==> config.mk <==
export PLATFORM = ihp-sg13g2
export DESIGN_NAME = multicycle_ctrl
export DESIGN_NICKNAME = d
export VERILOG_FILES = /design/src/rtl/multicycle_ctrl.sv
export SDC_FILE = /design/constraint.sdc
export NUM_CORES = 1
export LEC_CHECK = 0
export BUFFER_PORTS_ARGS = -buffer_cell sg13g2_buf_2
export CAP_MARGIN = 20
export CORE_UTILIZATION = 55
export DETAILED_ROUTE_END_ITERATION = 8
export PLACE_DENSITY = 0.85
export SYNTH_ARGS = -nofsm -noshare
export SYNTH_HDL_FRONTEND = slang
export SYNTH_SLANG_ARGS = --single-unit
export TNS_END_PERCENT = 30
==> constraint.sdc <==
create_clock -name clk -period 1.36 [get_ports clk]
set_clock_uncertainty 0.1 [all_clocks]
set_input_delay 0.068 -clock clk [delete_from_list [all_inputs] [get_ports clk]]
set_output_delay 0.068 -clock clk [all_outputs]
set_load 0.02 [all_outputs]
==> src/rtl/multicycle_ctrl.sv <==
// -----------------------------------------------------------------------------
// multicycle_ctrl
//
// Multi-cycle sequencer for an RV32I load/store/ALU datapath. Each instruction
// is stepped through FETCH, DECODE, EXEC, MEM (loads/stores only) and WB. The
// datapath strobes are decoded from the registered state and the instruction
// class, alu_src and alu_cc latched in DECODE.
//
// Ports
//   clk, reset          : rising-edge clock, synchronous active-high reset
//   run                 : level enable; sampled only at instruction boundaries
//   opcode/funct3/funct7: instruction fields, valid from DECODE onward
//   mem_ready           : data-memory completion for the current MEM access
//   ir_load             : latch the instruction register (FETCH)
//   pc_en               : advance PC by 4 (last cycle of a retiring instruction)
//   reg_write, mem2reg, alu_src, mem_write, mem_read, alu_cc : datapath controls
//   busy                : sequencer is inside an instruction
//   trap, trap_cause    : sticky fault flag; 01 illegal encoding, 10 mem timeout
//   retired             : wrapping count of pc_en cycles
//   dbg_state           : current FSM state encoding
//
// Memory handshake: while in MEM the controller holds mem_read (LOAD) or
// mem_write (STORE) high every cycle. The access completes in the first cycle
// mem_ready is sampled high; mem_ready in any other state is ignored. If
// mem_ready is still low on the MEM_TIMEOUT-th MEM cycle the sequencer traps,
// unless mem_ready is high in that same cycle, which completes the access.
// -----------------------------------------------------------------------------
module multicycle_ctrl #(
    parameter int ALU_CC_W    = 4,
    parameter int CNT_W       = 16,
    parameter int MEM_TIMEOUT = 8
) (
    input  logic                clk,
    input  logic                reset,
    input  logic                run,
    input  logic [6:0]          opcode,
    input  logic [2:0]          funct3,
    input  logic [6:0]          funct7,
    input  logic                mem_ready,
    output logic                ir_load,
    output logic                pc_en,
    output logic                reg_write,
    output logic                mem2reg,
    output logic                alu_src,
    output logic                mem_write,
    output logic                mem_read,
    output logic [ALU_CC_W-1:0] alu_cc,
    output logic                busy,
    output logic                trap,
    output logic [1:0]          trap_cause,
    output logic [CNT_W-1:0]    retired,
    output logic [2:0]          dbg_state
);

    typedef enum logic [2:0] {
        S_IDLE   = 3'd0,
        S_FETCH  = 3'd1,
        S_DECODE = 3'd2,
        S_EXEC   = 3'd3,
        S_MEM    = 3'd4,
        S_WB     = 3'd5,
        S_TRAP   = 3'd6
    } state_t;

    typedef enum logic [1:0] {
        C_R     = 2'd0,
        C_I     = 2'd1,
        C_LOAD  = 2'd2,
        C_STORE = 2'd3
    } cls_t;

    localparam logic [6:0] OPC_R     = 7'b0110011;
    localparam logic [6:0] OPC_I     = 7'b0010011;
    localparam logic [6:0] OPC_LOAD  = 7'b0000011;
    localparam logic [6:0] OPC_STORE = 7'b0100011;
    localparam logic [6:0] F7_ZERO   = 7'b0000000;
    localparam logic [6:0] F7_ALT    = 7'b0100000;

    localparam logic [3:0] CC_AND  = 4'b0000;
    localparam logic [3:0] CC_OR   = 4'b0001;
    localparam logic [3:0] CC_ADD  = 4'b0010;
    localparam logic [3:0] CC_XOR  = 4'b0011;
    localparam logic [3:0] CC_SLL  = 4'b0100;
    localparam logic [3:0] CC_SRL  = 4'b0101;
    localparam logic [3:0] CC_SUB  = 4'b0110;
    localparam logic [3:0] CC_SRA  = 4'b0111;
    localparam logic [3:0] CC_SLT  = 4'b1000;
    localparam logic [3:0] CC_SLTU = 4'b1001;

    // Wide enough to hold MEM_TIMEOUT-1 even when MEM_TIMEOUT is 1.
    localparam int          TMO_W    = $clog2(MEM_TIMEOUT) + 1;
    localparam logic [TMO_W-1:0] TMO_LAST = TMO_W'(MEM_TIMEOUT - 1);

    state_t                state;
    cls_t                  cls_q;
    logic                  src_q;
    logic [ALU_CC_W-1:0]   cc_q;
    logic                  trap_q;
    logic [1:0]            cause_q;
    logic [CNT_W-1:0]      retired_q;
    logic [TMO_W-1:0]      tmo_q;

    logic                  dec_legal;
    cls_t                  dec_cls;
    logic                  dec_src;
    logic [3:0]            dec_cc;

    // Default funct3 -> operation map shared by R and I forms.
    function automatic logic [3:0] f3_cc(input logic [2:0] f3);
        case (f3)
            3'b000:  f3_cc = CC_ADD;
            3'b001:  f3_cc = CC_SLL;
            3'b010:  f3_cc = CC_SLT;
            3'b011:  f3_cc = CC_SLTU;
            3'b100:  f3_cc = CC_XOR;
            3'b101:  f3_cc = CC_SRL;
            3'b110:  f3_cc = CC_OR;
            default: f3_cc = CC_AND;
        endcase
    endfunction

    // Instruction classification; only consumed in DECODE.
    always_comb begin
        dec_legal = 1'b0;
        dec_cls   = C_R;
        dec_src   = 1'b0;
        dec_cc    = CC_ADD;
        case (opcode)
            OPC_R: begin
                dec_cls = C_R;
                dec_src = 1'b0;
                if (funct7 == F7_ZERO) begin
                    dec_legal = 1'b1;
                    dec_cc    = f3_cc(funct3);
                end else if (funct7 == F7_ALT && funct3 == 3'b000) begin
                    dec_legal = 1'b1;
                    dec_cc    = CC_SUB;
                end else if (funct7 == F7_ALT && funct3 == 3'b101) begin
                    dec_legal = 1'b1;
                    dec_cc    = CC_SRA;
                end
            end
            OPC_I: begin
                dec_cls = C_I;
                dec_src = 1'b1;
                dec_cc  = f3_cc(funct3);
                case (funct3)
                    3'b001: dec_legal = (funct7 == F7_ZERO);
                    3'b101: begin
                        dec_legal = (funct7 == F7_ZERO) || (funct7 == F7_ALT);
                        if (funct7 == F7_ALT) begin
                            dec_cc = CC_SRA;
                        end
                    end
                    // funct3 000 is ADDI regardless of funct7 (no SUBI).
                    default: dec_legal = 1'b1;
                endcase
            end
            OPC_LOAD: begin
                dec_cls   = C_LOAD;
                dec_src   = 1'b1;
                dec_legal = (funct3 == 3'b010);
            end
            OPC_STORE: begin
                dec_cls   = C_STORE;
                dec_src   = 1'b1;
                dec_legal = (funct3 == 3'b010);
            end
            default: dec_legal = 1'b0;
        endcase
    end

    always_ff @(posedge clk) begin
        if (reset) begin
            state     <= S_IDLE;
            cls_q     <= C_R;
            src_q     <= 1'b0;
            cc_q      <= '0;
            trap_q    <= 1'b0;
            cause_q   <= 2'b00;
            retired_q <= '0;
            tmo_q     <= '0;
        end else begin
            if (pc_en) begin
                retired_q <= retired_q + CNT_W'(1);
            end
            case (state)
                S_IDLE: begin
                    if (run) begin
                        state <= S_FETCH;
                    end
                end
                S_FETCH: state <= S_DECODE;
                S_DECODE: begin
                    if (dec_legal) begin
                        cls_q <= dec_cls;
                        src_q <= dec_src;
                        cc_q  <= ALU_CC_W'(dec_cc);
                        state <= S_EXEC;
                    end else begin
                        trap_q  <= 1'b1;
                        cause_q <= 2'b01;
                        state   <= S_TRAP;
                    end
                end
                S_EXEC: begin
                    tmo_q <= '0;
                    if (cls_q == C_LOAD || cls_q == C_STORE) begin
                        state <= S_MEM;
                    end else begin
                        state <= S_WB;
                    end
                end
                S_MEM: begin
                    // Ready is checked before the timeout so that a response
                    // on the last allowed cycle still completes the access.
                    if (mem_ready) begin
                        if (cls_q == C_LOAD) begin
                            state <= S_WB;
                        end else begin
                            state <= run ? S_FETCH : S_IDLE;
                        end
                    end else if (tmo_q == TMO_LAST) begin
                        trap_q  <= 1'b1;
                        cause_q <= 2'b10;
                        state   <= S_TRAP;
                    end else begin
                        tmo_q <= tmo_q + TMO_W'(1);
                    end
                end
                S_WB:    state <= run ? S_FETCH : S_IDLE;
                S_TRAP:  state <= S_TRAP;
                default: state <= S_IDLE;
            endcase
        end
    end

    // Strobes are decoded from state and latched fields. The only same-cycle
    // dependency on an input is the STORE pc_en, which must coincide with the
    // cycle in which memory accepts the write.
    always_comb begin
        ir_load   = 1'b0;
        pc_en     = 1'b0;
        reg_write = 1'b0;
        mem2reg   = 1'b0;
        alu_src   = 1'b0;
        alu_cc    = '0;
        mem_write = 1'b0;
        mem_read  = 1'b0;
        busy      = 1'b0;
        case (state)
            S_FETCH: begin
                busy    = 1'b1;
                ir_load = 1'b1;
            end
            S_DECODE: busy = 1'b1;
            S_EXEC: begin
                busy    = 1'b1;
                alu_src = src_q;
                alu_cc  = cc_q;
            end
            S_MEM: begin
                busy      = 1'b1;
                alu_src   = src_q;
                alu_cc    = cc_q;
                mem_read  = (cls_q == C_LOAD);
                mem_write = (cls_q == C_STORE);
                pc_en     = (cls_q == C_STORE) && mem_ready;
            end
            S_WB: begin
                busy      = 1'b1;
                alu_src   = src_q;
                alu_cc    = cc_q;
                reg_write = 1'b1;
                pc_en     = 1'b1;
                mem2reg   = (cls_q == C_LOAD);
            end
            default: ;
        endcase
    end

    assign trap       = trap_q;
    assign trap_cause = cause_q;
    assign retired    = retired_q;
    assign dbg_state  = state;

endmodule

==> ihp-sg13g2_excerpts/config.mk <==
# Some lines of ihp-sg13g2/config.mk
# The design's config.mk overrides what is set with ?=.
export DONT_USE_CELLS += \
sg13g2_lgcp_1 \
sg13g2_sighold \
sg13g2_slgcp_1 \
sg13g2_dfrbp_2
export CORE_MARGIN ?= 17.5
export PLACE_DENSITY ?= 0.65
export MIN_ROUTING_LAYER    ?= Metal2
export MAX_ROUTING_LAYER    ?= Metal5
==> ihp-sg13g2_excerpts/tech.lef <==
# Some lines of ihp-sg13g2/lef/sg13g2_tech.lef
LAYER Metal1
  TYPE ROUTING ;
  DIRECTION HORIZONTAL ;
  PITCH 0.42 ;
  WIDTH 0.16 ;
END Metal1
LAYER Metal2
  TYPE ROUTING ;
  DIRECTION VERTICAL ;
  PITCH 0.48 ;
  WIDTH 0.20 ;
END Metal2
LAYER Metal3
  TYPE ROUTING ;
  DIRECTION HORIZONTAL ;
  PITCH 0.42 ;
  WIDTH 0.20 ;
END Metal3
LAYER Metal4
  TYPE ROUTING ;
  DIRECTION VERTICAL ;
  PITCH 0.48 ;
  WIDTH 0.20 ;
END Metal4
LAYER Metal5
  TYPE ROUTING ;
  DIRECTION HORIZONTAL ;
  PITCH 0.42 ;
  WIDTH 0.20 ;
END Metal5
# Some lines of ihp-sg13g2/lef/sg13g2_stdcell.lef
SITE CoreSite
  CLASS CORE ;
  SIZE 0.48 BY 3.78 ;
END CoreSite
==> ihp-sg13g2_excerpts/setRC.tcl <==
# Some lines of ihp-sg13g2/setRC.tcl
# kohm/um and pF/um, for estimates until the routed wires are extracted.
set_layer_rc -layer Metal2 -resistance 2.53519E-03 -capacitance 1.69121E-04
set_layer_rc -layer Metal3 -resistance 1.54329E-03 -capacitance 1.82832E-04
set_layer_rc -layer Metal4 -resistance 6.31424E-04 -capacitance 1.66454E-04
set_layer_rc -layer Metal5 -resistance 6.84051E-04 -capacitance 8.57431E-05
set_wire_rc -signal -resistance 2.07259E-03 -capacitance 1.73072E-04
set_wire_rc -clock -resistance 2.48603E-03 -capacitance 1.44812E-04
==> ihp-sg13g2_excerpts/cells.lib <==
/* An excerpt, not the whole library; the values are those that the flow read. It holds, for a
   selection of cell families, the type with the most instances after synthesis. Some cells of the
   worst setup path after synthesis are included. Some of that path's arcs have their delay table,
   in full. The other tables are samples, cut to their first index points. Everything else is left
   out. */
/* ihp-sg13g2/lib/sg13g2_stdcell_typ_1p20V_25C.lib */
library (sg13g2_stdcell_typ_1p20V_25C) {
  delay_model : table_lookup;
  capacitive_load_unit (1,pf);
  leakage_power_unit : "1pW";
  time_unit : "1ns";
  voltage_unit : "1V";
  nom_temperature : 25;
  nom_voltage : 1.2;
  operating_conditions (sg13g2_stdcell_typ_1p20V_25C) {
    process : 1;
    temperature : 25;
    voltage : 1.2;
  }
  power_lut_template (POWER_7x7ds1) {
    variable_1 : input_transition_time;
    variable_2 : total_output_net_capacitance;
  }
  lu_table_template (TIMING_DELAY_7x7ds1) {
    variable_1 : input_net_transition;
    variable_2 : total_output_net_capacitance;
  }
  power_lut_template (passive_POWER_7x1ds1) {
    variable_1 : input_transition_time;
  }
  cell (sg13g2_buf_8) {
    area : 23.5872;
    pin (X) {
      direction : "output";
      function : "A";
      timing () {
        related_pin : "A";
        timing_sense : positive_unate;
        timing_type : combinational;
        cell_fall (TIMING_DELAY_7x7ds1) {
          index_1 ("0.0186, 0.0966, 0.174, 0.3294, 0.6408, 1.263, 2.5074");
          index_2 ("0.001, 0.1872, 0.312, 0.5184, 0.864, 1.44, 2.4");
          values ( \
            "0.0630408, 0.128584, 0.164302, 0.222447, 0.319423, 0.480942, 0.749679", \
            "0.100198, 0.166951, 0.202729, 0.260967, 0.357986, 0.519298, 0.787991", \
            "0.124937, 0.193854, 0.229647, 0.287936, 0.384826, 0.546217, 0.814808", \
            "0.160674, 0.234479, 0.270332, 0.328381, 0.425315, 0.58644, 0.855168", \
            "0.209615, 0.292884, 0.329405, 0.386781, 0.483137, 0.643491, 0.912004", \
            "0.270826, 0.368124, 0.405768, 0.465241, 0.5607, 0.720198, 0.98756", \
            "0.347584, 0.465706, 0.509064, 0.569767, 0.666411, 0.82741, 1.09411" \
          );
        }
      }
    }
    pin (A) {
      direction : "input";
      capacitance : 0.00856578;
    }
  }
  cell (sg13g2_dfrbpq_1) {
    area : 48.9888;
    cell_leakage_power : 510.516;
    pin (Q) {
      direction : "output";
      function : "IQ";
      timing () {
        related_pin : "CLK";
        timing_sense : non_unate;
        timing_type : rising_edge;
        cell_fall (TIMING_DELAY_7x7ds1) {
          index_1 ("0.0186, 0.0966, 0.174, 0.3294, 0.6408, 1.263, 2.5074");
          index_2 ("0.001, 0.0234, 0.039, 0.0648, 0.108, 0.18, 0.3");
          values ( \
            "0.154285, 0.209118, 0.243731, 0.300859, 0.396453, 0.555453, 0.820278", \
            "0.191894, 0.246853, 0.281603, 0.338701, 0.434144, 0.593605, 0.857955", \
            "0.217177, 0.272107, 0.306819, 0.363899, 0.459339, 0.618299, 0.883161", \
            "0.253708, 0.308658, 0.343414, 0.400468, 0.495945, 0.654813, 0.919667", \
            "0.304544, 0.359502, 0.394272, 0.451322, 0.546755, 0.705678, 0.97054", \
            "0.373717, 0.428682, 0.463415, 0.520528, 0.615938, 0.774976, 1.03977", \
            "0.460282, 0.51517, 0.549932, 0.607023, 0.702482, 0.861511, 1.12629" \
          );
        }
      }
    }
    pin (CLK) {
      direction : "input";
      capacitance : 0.00276968;
      internal_power () {
        rise_power (passive_POWER_7x1ds1) {
          index_1 ("0.0186, 0.0966, 0.174");
          values ( \
            "0.0110468, 0.0106605, 0.0106869" \
          );
        }
      }
    }
    pin (D) {
      direction : "input";
      capacitance : 0.00141962;
    }
    pin (RESET_B) {
      direction : "input";
      capacitance : 0.00508666;
    }
    ff (IQ,IQN) {
      clear : "RESET_B'";
      clocked_on : "CLK";
      next_state : "D";
    }
  }
  cell (sg13g2_nand3_1) {
    area : 9.072;
    pin (Y) {
      direction : "output";
      function : "!(A*B*C)";
      timing () {
        related_pin : "C";
        timing_sense : negative_unate;
        timing_type : combinational;
        cell_fall (TIMING_DELAY_7x7ds1) {
          index_1 ("0.0186, 0.0966, 0.174, 0.3294, 0.6408, 1.263, 2.5074");
          index_2 ("0.001, 0.0234, 0.039, 0.0648, 0.108, 0.18, 0.3");
          values ( \
            "0.0571511, 0.192513, 0.285443, 0.439264, 0.696317, 1.12471, 1.839", \
            "0.0828929, 0.223763, 0.317191, 0.471129, 0.728545, 1.15743, 1.87152", \
            "0.099889, 0.250183, 0.344842, 0.499122, 0.756678, 1.18554, 1.8998", \
            "0.123249, 0.295429, 0.395541, 0.55316, 0.811579, 1.24064, 1.95658", \
            "0.153729, 0.37037, 0.482429, 0.65214, 0.919915, 1.35218, 2.06685", \
            "0.191117, 0.4857, 0.621321, 0.817591, 1.11162, 1.56554, 2.29138", \
            "0.248953, 0.650458, 0.832689, 1.07665, 1.42319, 1.93123, 2.70611" \
          );
        }
      }
    }
    pin (A) {
      direction : "input";
      capacitance : 0.00287977;
    }
    pin (B) {
      direction : "input";
      capacitance : 0.00300949;
    }
    pin (C) {
      direction : "input";
      capacitance : 0.00297917;
    }
  }
  cell (sg13g2_nand4_1) {
    area : 10.8864;
    cell_leakage_power : 91.5718;
    pin (Y) {
      direction : "output";
      function : "!(A*B*C*D)";
    }
    pin (A) {
      direction : "input";
      capacitance : 0.00287103;
    }
    pin (B) {
      direction : "input";
      capacitance : 0.00301034;
    }
    pin (C) {
      direction : "input";
      capacitance : 0.00302907;
    }
    pin (D) {
      direction : "input";
      capacitance : 0.00299934;
    }
  }
  cell (sg13g2_nor2_1) {
    area : 7.2576;
    cell_leakage_power : 82.9235;
    pin (Y) {
      direction : "output";
      function : "!(A+B)";
    }
    pin (A) {
      direction : "input";
      capacitance : 0.00304068;
    }
    pin (B) {
      direction : "input";
      capacitance : 0.00291906;
    }
  }
  cell (sg13g2_xor2_1) {
    area : 14.5152;
    cell_leakage_power : 184.817;
    pin (X) {
      direction : "output";
      function : "(A^B)";
      internal_power () {
        related_pin : "B";
        rise_power (POWER_7x7ds1) {
          index_1 ("0.0186, 0.0966");
          index_2 ("0.001, 0.0234");
          values ( \
            "0.00742155, 0.00698425", \
            "0.00669373, 0.00663575" \
          );
        }
      }
    }
    pin (A) {
      direction : "input";
      capacitance : 0.00574527;
    }
    pin (B) {
      direction : "input";
      capacitance : 0.00513561;
    }
  }
}
== Yosys cells after proc, flatten, opt, wreduce, memory -nomap -nowiden ==
Cells that the tools add are included.
Storage, ports and cells
  register bits after elaboration: 33
  output and inout port bits: 34
  word-level logic and storage cells: 96
Operators by class
  add/sub/neg operators: 2
  equal/unequal tests: 26
  muxes and demuxes: 42
  reductions and logical operators: 18
Operators by type and width (number)
  4-bit one-hot mux with 7 select lines: 1
  4-bit 2-to-1 mux: 6
  7-bit by 6-bit == test with 1-bit output, second input constant: 3
  3-bit 2-to-1 mux: 7
  3-bit one-hot mux with 7 select lines: 1
  3-bit == test, second input constant: 6
  16-bit by 1-bit adder with 16-bit output, second input constant: 1
  1-bit 2-to-1 mux: 16
  4-bit one-hot mux with 2 select lines: 2
  3-bit by 2-bit == test with 1-bit output, second input constant: 4
  2-bit inequality test, second input constant: 5
  7-bit by 2-bit == test with 1-bit output, second input constant: 1
  7-bit by 5-bit == test with 1-bit output, second input constant: 1
  7-bit zero test: 1
  3-bit by 1-bit == test with 1-bit output, second input constant: 2
  3-bit zero test: 2
  2-bit 2-to-1 mux: 3
  1-bit one-hot mux with 2 select lines: 3
  2-bit one-hot mux with 3 select lines: 1
  3-bit OR reduction: 2
  5-bit OR reduction: 1
  4-bit by 1-bit adder with 4-bit output, second input constant: 1
  2-bit == test, second input constant: 2
  4-bit by 3-bit == test with 1-bit output, second input constant: 1
  10 further kinds: 15

== Longest topological paths before layout ==
  word-level depth: 8
  mapped depth: 7
  mapped depth without buffers: 5

== Worst setup path before layout ==
Ideal clock, no wire load.
  kind: register to register
  from: register state[1], in the netlist dbg_state[1]
  to: register retired_q[2], in the netlist retired[2]
  setup time: 0.122 ns
  data arrival time: 0.990 ns
  required time: 1.138 ns
  slack: 0.148 ns
  stages on the path, launching flop included: 8
  buffers on the path: 2
  clock period less this slack: 1.212 ns
  cell sequence: dfrbpq_1 > buf_8 > nand2b_2 > a21oi_2 > buf_8 > nand3_1 > xor2_1 > nor2_1
On the way
  cells in the longest elaborated chain, start to end: 2
  elaborated cells between the ends (all ways): 3
  those cells by class: 2 x eq/ne; 1 x mux
Ends and longest elaborated chain
  from (decl): line 94  | state_t state;
  from (signal assigned): line 221  | state <= run ? S_FETCH : S_IDLE;
  from (signal assigned): line 231  | S_WB: state <= run ? S_FETCH : S_IDLE;
  3-bit == test: line 251  | case (state)
  1-bit one-hot mux with 2 select lines (*): line 251
  net pc_en: line 41  | output logic pc_en,
  to (signal assigned): line 185  | retired_q <= retired_q + CNT_W'(1);
  to (decl): line 100  | logic [CNT_W-1:0] retired_q;
Mark *: on every way through the listed nets, which the timed path passes. The rest lies on a longest branch.
A chain may end at the register's enable or synchronous reset.

== Worst setup path after layout ==
  from: register state[0], in the netlist dbg_state[0]
  to: register retired_q[3], in the netlist retired[3]
On the way
  cells in the longest elaborated chain, start to end: 2
  elaborated cells between the ends (all ways): 3
  those cells by class: 2 x eq/ne; 1 x mux
Ends and longest elaborated chain (line)
  3-bit == test: 251
  1-bit one-hot mux with 2 select lines (*): 251
Every way passes the cells marked *; elsewhere a longest branch is shown, timed or not.

== Use of the excerpt's cells after synthesis ==
Instances and area
  dfrbpq_1: number 33, total area 1616.6 um2
  nor2_1: number 27, total area 196.0 um2
  xor2_1: number 16, total area 232.2 um2
  nand4_1: number 14, total area 152.4 um2
  nand3_1: number 14, total area 127.0 um2
  buf_8: number 2, total area 47.2 um2
  types not in the excerpt (28): number 144, total area 1411.5 um2
  total: number 250, total area 3782.9 um2

== Slew, load and delay along the worst setup path after synthesis ==
Ideal clock, no wire load.
Start of the path
  kind: register to register
  clock arrival at the launching flip-flop: 0.0000 ns
Arcs
  dfrbpq_1: pins CLK->Q, edge in and out rise->fall, slew at the input 0.0000 ns, fanout 2, output load 0.0284 pF, cell delay 0.2112 ns, output arrival 0.2112 ns
  buf_8: pins A->X, edge in and out fall->fall, slew at the input 0.0936 ns, fanout 9, output load 0.0263 pF, cell delay 0.1078 ns, output arrival 0.3191 ns
  nand2b_2: pins A_N->Y, edge in and out fall->fall, slew at the input 0.0278 ns, fanout 5, output load 0.0193 pF, cell delay 0.1302 ns, output arrival 0.4493 ns
  a21oi_2: pins B1->Y, edge in and out fall->rise, slew at the input 0.0862 ns, fanout 8, output load 0.0301 pF, cell delay 0.1549 ns, output arrival 0.6042 ns
  buf_8: pins A->X, edge in and out rise->rise, slew at the input 0.1541 ns, fanout 10, output load 0.0492 pF, cell delay 0.1315 ns, output arrival 0.7357 ns
  nand3_1: pins C->Y, edge in and out rise->fall, slew at the input 0.0432 ns, fanout 1, output load 0.0050 pF, cell delay 0.0901 ns, output arrival 0.8258 ns
  xor2_1: pins B->X, edge in and out fall->fall, slew at the input 0.0937 ns, fanout 1, output load 0.0028 pF, cell delay 0.1162 ns, output arrival 0.9420 ns
  nor2_1: pins B->Y, edge in and out fall->rise, slew at the input 0.0523 ns, fanout 1, output load 0.0014 pF, cell delay 0.0478 ns, output arrival 0.9898 ns
At the end point
  data arrival time: 0.9898 ns
  required time: 1.1379 ns
  slack: 0.1481 ns

==> results_dict.tcl <==
set metrics [dict create \
    status "finished, final reports clean" \
    layout_commonest_cell "buf_2" \
    cp-start-kind "flip-flop" \
    p_per_area_nw_per_um2 452 \
    overflow 0 \
    postSynthAreaPerCell_um2 15.1 \
    rsz0062_at_grt "false" \
    num_io_pins 55 \
    cp_data_required_time_ns 1.35 \
    htree_num_levels 3 \
    cts_buffers 9 \
    synth_ff_type "dfrbpq_1" \
    grt_pass1_wl_um 12000 \
    hpwl_um 5950 \
    fmax_mhz 787 \
    synth_area_um2 3780 \
    syn_to_final_growth_pct 24.7 \
    crit_family "buffers and inverters" \
    yosys.area_share.xor_xnor_pct 7.29 \
    fin_crit_sh_pct 93.4 \
    synth-seq-cells 33 \
    nWellTaps 0 \
    path_class "reg2reg" \
    peakVddDrop_mv 5.05 \
    cts_root_buf "buf_4" \
    worstMarginPinSlew_ns 0.346 \
    placedCellCount 345 \
    slowest_delay_ns 0.26 \
    grt_antenna_before_repair 0 \
    grt_pass1_vias 2048 \
    place_ws_ns 0.0952 \
    syn_inst 250 \
    clock_sinks 33 \
    wire_per_inst_um 20.4 \
    clock_path_buffers 2 \
    die_h_um 118 \
    p_leak_nw 139 \
    fin_crit_ns 1.27 \
    setup_slack_ns 0.0896 \
    drive_above_1_share_pct 20.4 \
    io_buffers 54 \
    vias_per_cell 5.55 \
    maxCapViolCount 0 \
    synth_comb_area_leader "simple AND/OR/NAND/NOR gates" \
    gp_congestion 0.505 \
    tns_ns 0 \
    drv_slew 0 \
    hp-class "in2reg" \
    dieArea_um2 13900 \
    nets 378 \
    finalHoldViolations 0 \
    path_buf_inv 2 \
    setup_violations 0 \
    num-fill-cells 309 \
    regToRegSetupSlack_ns 0.09 \
    grt_use_total_pct 7.54 \
    synth_compound_area_share_pct 9.01 \
    yosys-mux-area-fraction_pct 2.88 \
    drv_fanout 0 \
    yosysSeqAreaShare_pct 42.7 \
    ant_nets 0 \
    cts_tree "built" \
    cp_max_fo 8 \
    worstSetupEndpointType "flip-flop" \
    synthDistinctLibCells 34 \
    clk_pin_slew_ns 0.04 \
    layoutNonFillerInstCount 362 \
    drc 0 \
    dr.pass1.iters 4 \
    slowest_stage "dfrbpq_1" \
    drt_iter0_drc 131 \
    grt_max_degree 9 \
    layout_common_cells "58 x buf_2, 33 x dfrbpq_1, 33 x tiehi" \
    slew_headroom_pct 86.2 \
    core_um2 6550 \
    crit_chain "inv_1, a21oi_2, buf_1, nand4_1, xor2_1, nor2_1" \
    diodes 0 \
    synth-simple-area-share_pct 33.6 \
    die_w_um 118 \
    routed_wl_um 7370 \
    vias 2008 \
    yosys_warnings 1 \
    num_rows 21 \
    crit_arrival_ns 1.26 \
    initial_core_util_pct 57.7 \
    clk_latency_ns 0.22 \
]
stage by stage:
step,utilization [%],instance area [um2],power (mW),hold slack [ns]
after CTS,71.8,4710,2.14,0.0220
final,72.0,4720,2.13,0.0339
after floorplan,-,4020,1.55,0.0942
after global placement,69.3,4540,1.64,0.179
after detailed placement,69.3,4540,1.64,0.188
after global routing,72.0,4720,2.22,0.0198
sequential cells by signal (all words and copies together), names as in the netlist:
signal,flops
src_q,1
trap_cause,2
trap,1
retired,16
dbg_state,3
cc_q,4
tmo_q,4
cls_q,2
cells in the mapped netlist, types with 2 or more instances:
master    number  area (um2)
dfrbpq_1      33        1620
nor2_1        27         196
xor2_1        16         232
and2_1        14         127
nand2_1       14         102
nand3_1       14         127
nand4_1       14         152
o21ai_1       14         127
inv_1         13        70.8
nor3_1        13         118
a21oi_1       12         109
nor2b_1       11        99.8
nand2b_1       8        72.6
mux2_1         6         109
and3_1         5        63.5
buf_1          5        36.3
nor4_1         3        32.7
xnor2_1        3        43.5
a21o_1         2        25.4
a21oi_2        2        29.0
a221oi_1       2        29.0
a22oi_1        2        21.7
and4_1         2        29.0
buf_8          2        47.2
nor3_2         2        32.7
or2_1          2        18.1
or3_1          2        25.4
logic make-up (layout without fill, tap and decap cells):
group	count (synthesis)	in the layout
simple gates	136	136
compound gates	34	34
flops	33	33
buf+inv	21	101
xor+xnor	19	19
mux	6	6
other cells	1	33
worst min-delay path, stage by stage:
cell	delay, ns
buf_2	0.08
nor3_1	0.05
mux2_1	0.11
path summary, 6_finish.rpt:
| kind | from | cells past startpoint | to |
|---|---|---|---|
| min | opcode[4] | 3 | cls_q[1]$_SDFFE_PP0P_ |
| max | dbg_state[0]$_SDFFE_PP0P_ | 6 | retired[3]$_SDFFE_PP0P_ |
| max reg2reg | dbg_state[0]$_SDFFE_PP0P_ | 6 | retired[3]$_SDFFE_PP0P_ |
| min reg2reg | tmo_q[3]$_SDFFE_PP0P_ | 2 | tmo_q[3]$_SDFFE_PP0P_ |
metal layers:
layer / up-vias / wire length [um] / GRT usage, %
Metal1: 1077 / - / -
Metal2: 887 / 3960 / 19.5
Metal3: 41 / 3260 / 11.6
Metal4: 3 / 139 / 0
Metal5: - / 8 / 0
power by group:
part           internal, mW  switching, mW  total (mW)
clock network         0.258          0.242       0.500
logic                 0.100          0.167       0.267
registers              1.35         0.0208        1.37
layout make-up:
type	instances	area (um2)	share of cell area (%)
Multi-Input combinational cell	195	2000	42.3
Sequential cell	33	1620	34.3
Timing Repair Buffer	72	628	13.3
Tie cell	33	240	5.07
Clock buffer	9	131	2.77
Inverter	13	70.8	1.50
Clock inverter	7	38.1	0.807
what timing repair did:
action                     CTS  global route
hold buffers                 0             0
setup buffers                0             1
resized for setup            0             1
setup endpoints to repair    0             7
(Power assumes the default switching activity.)
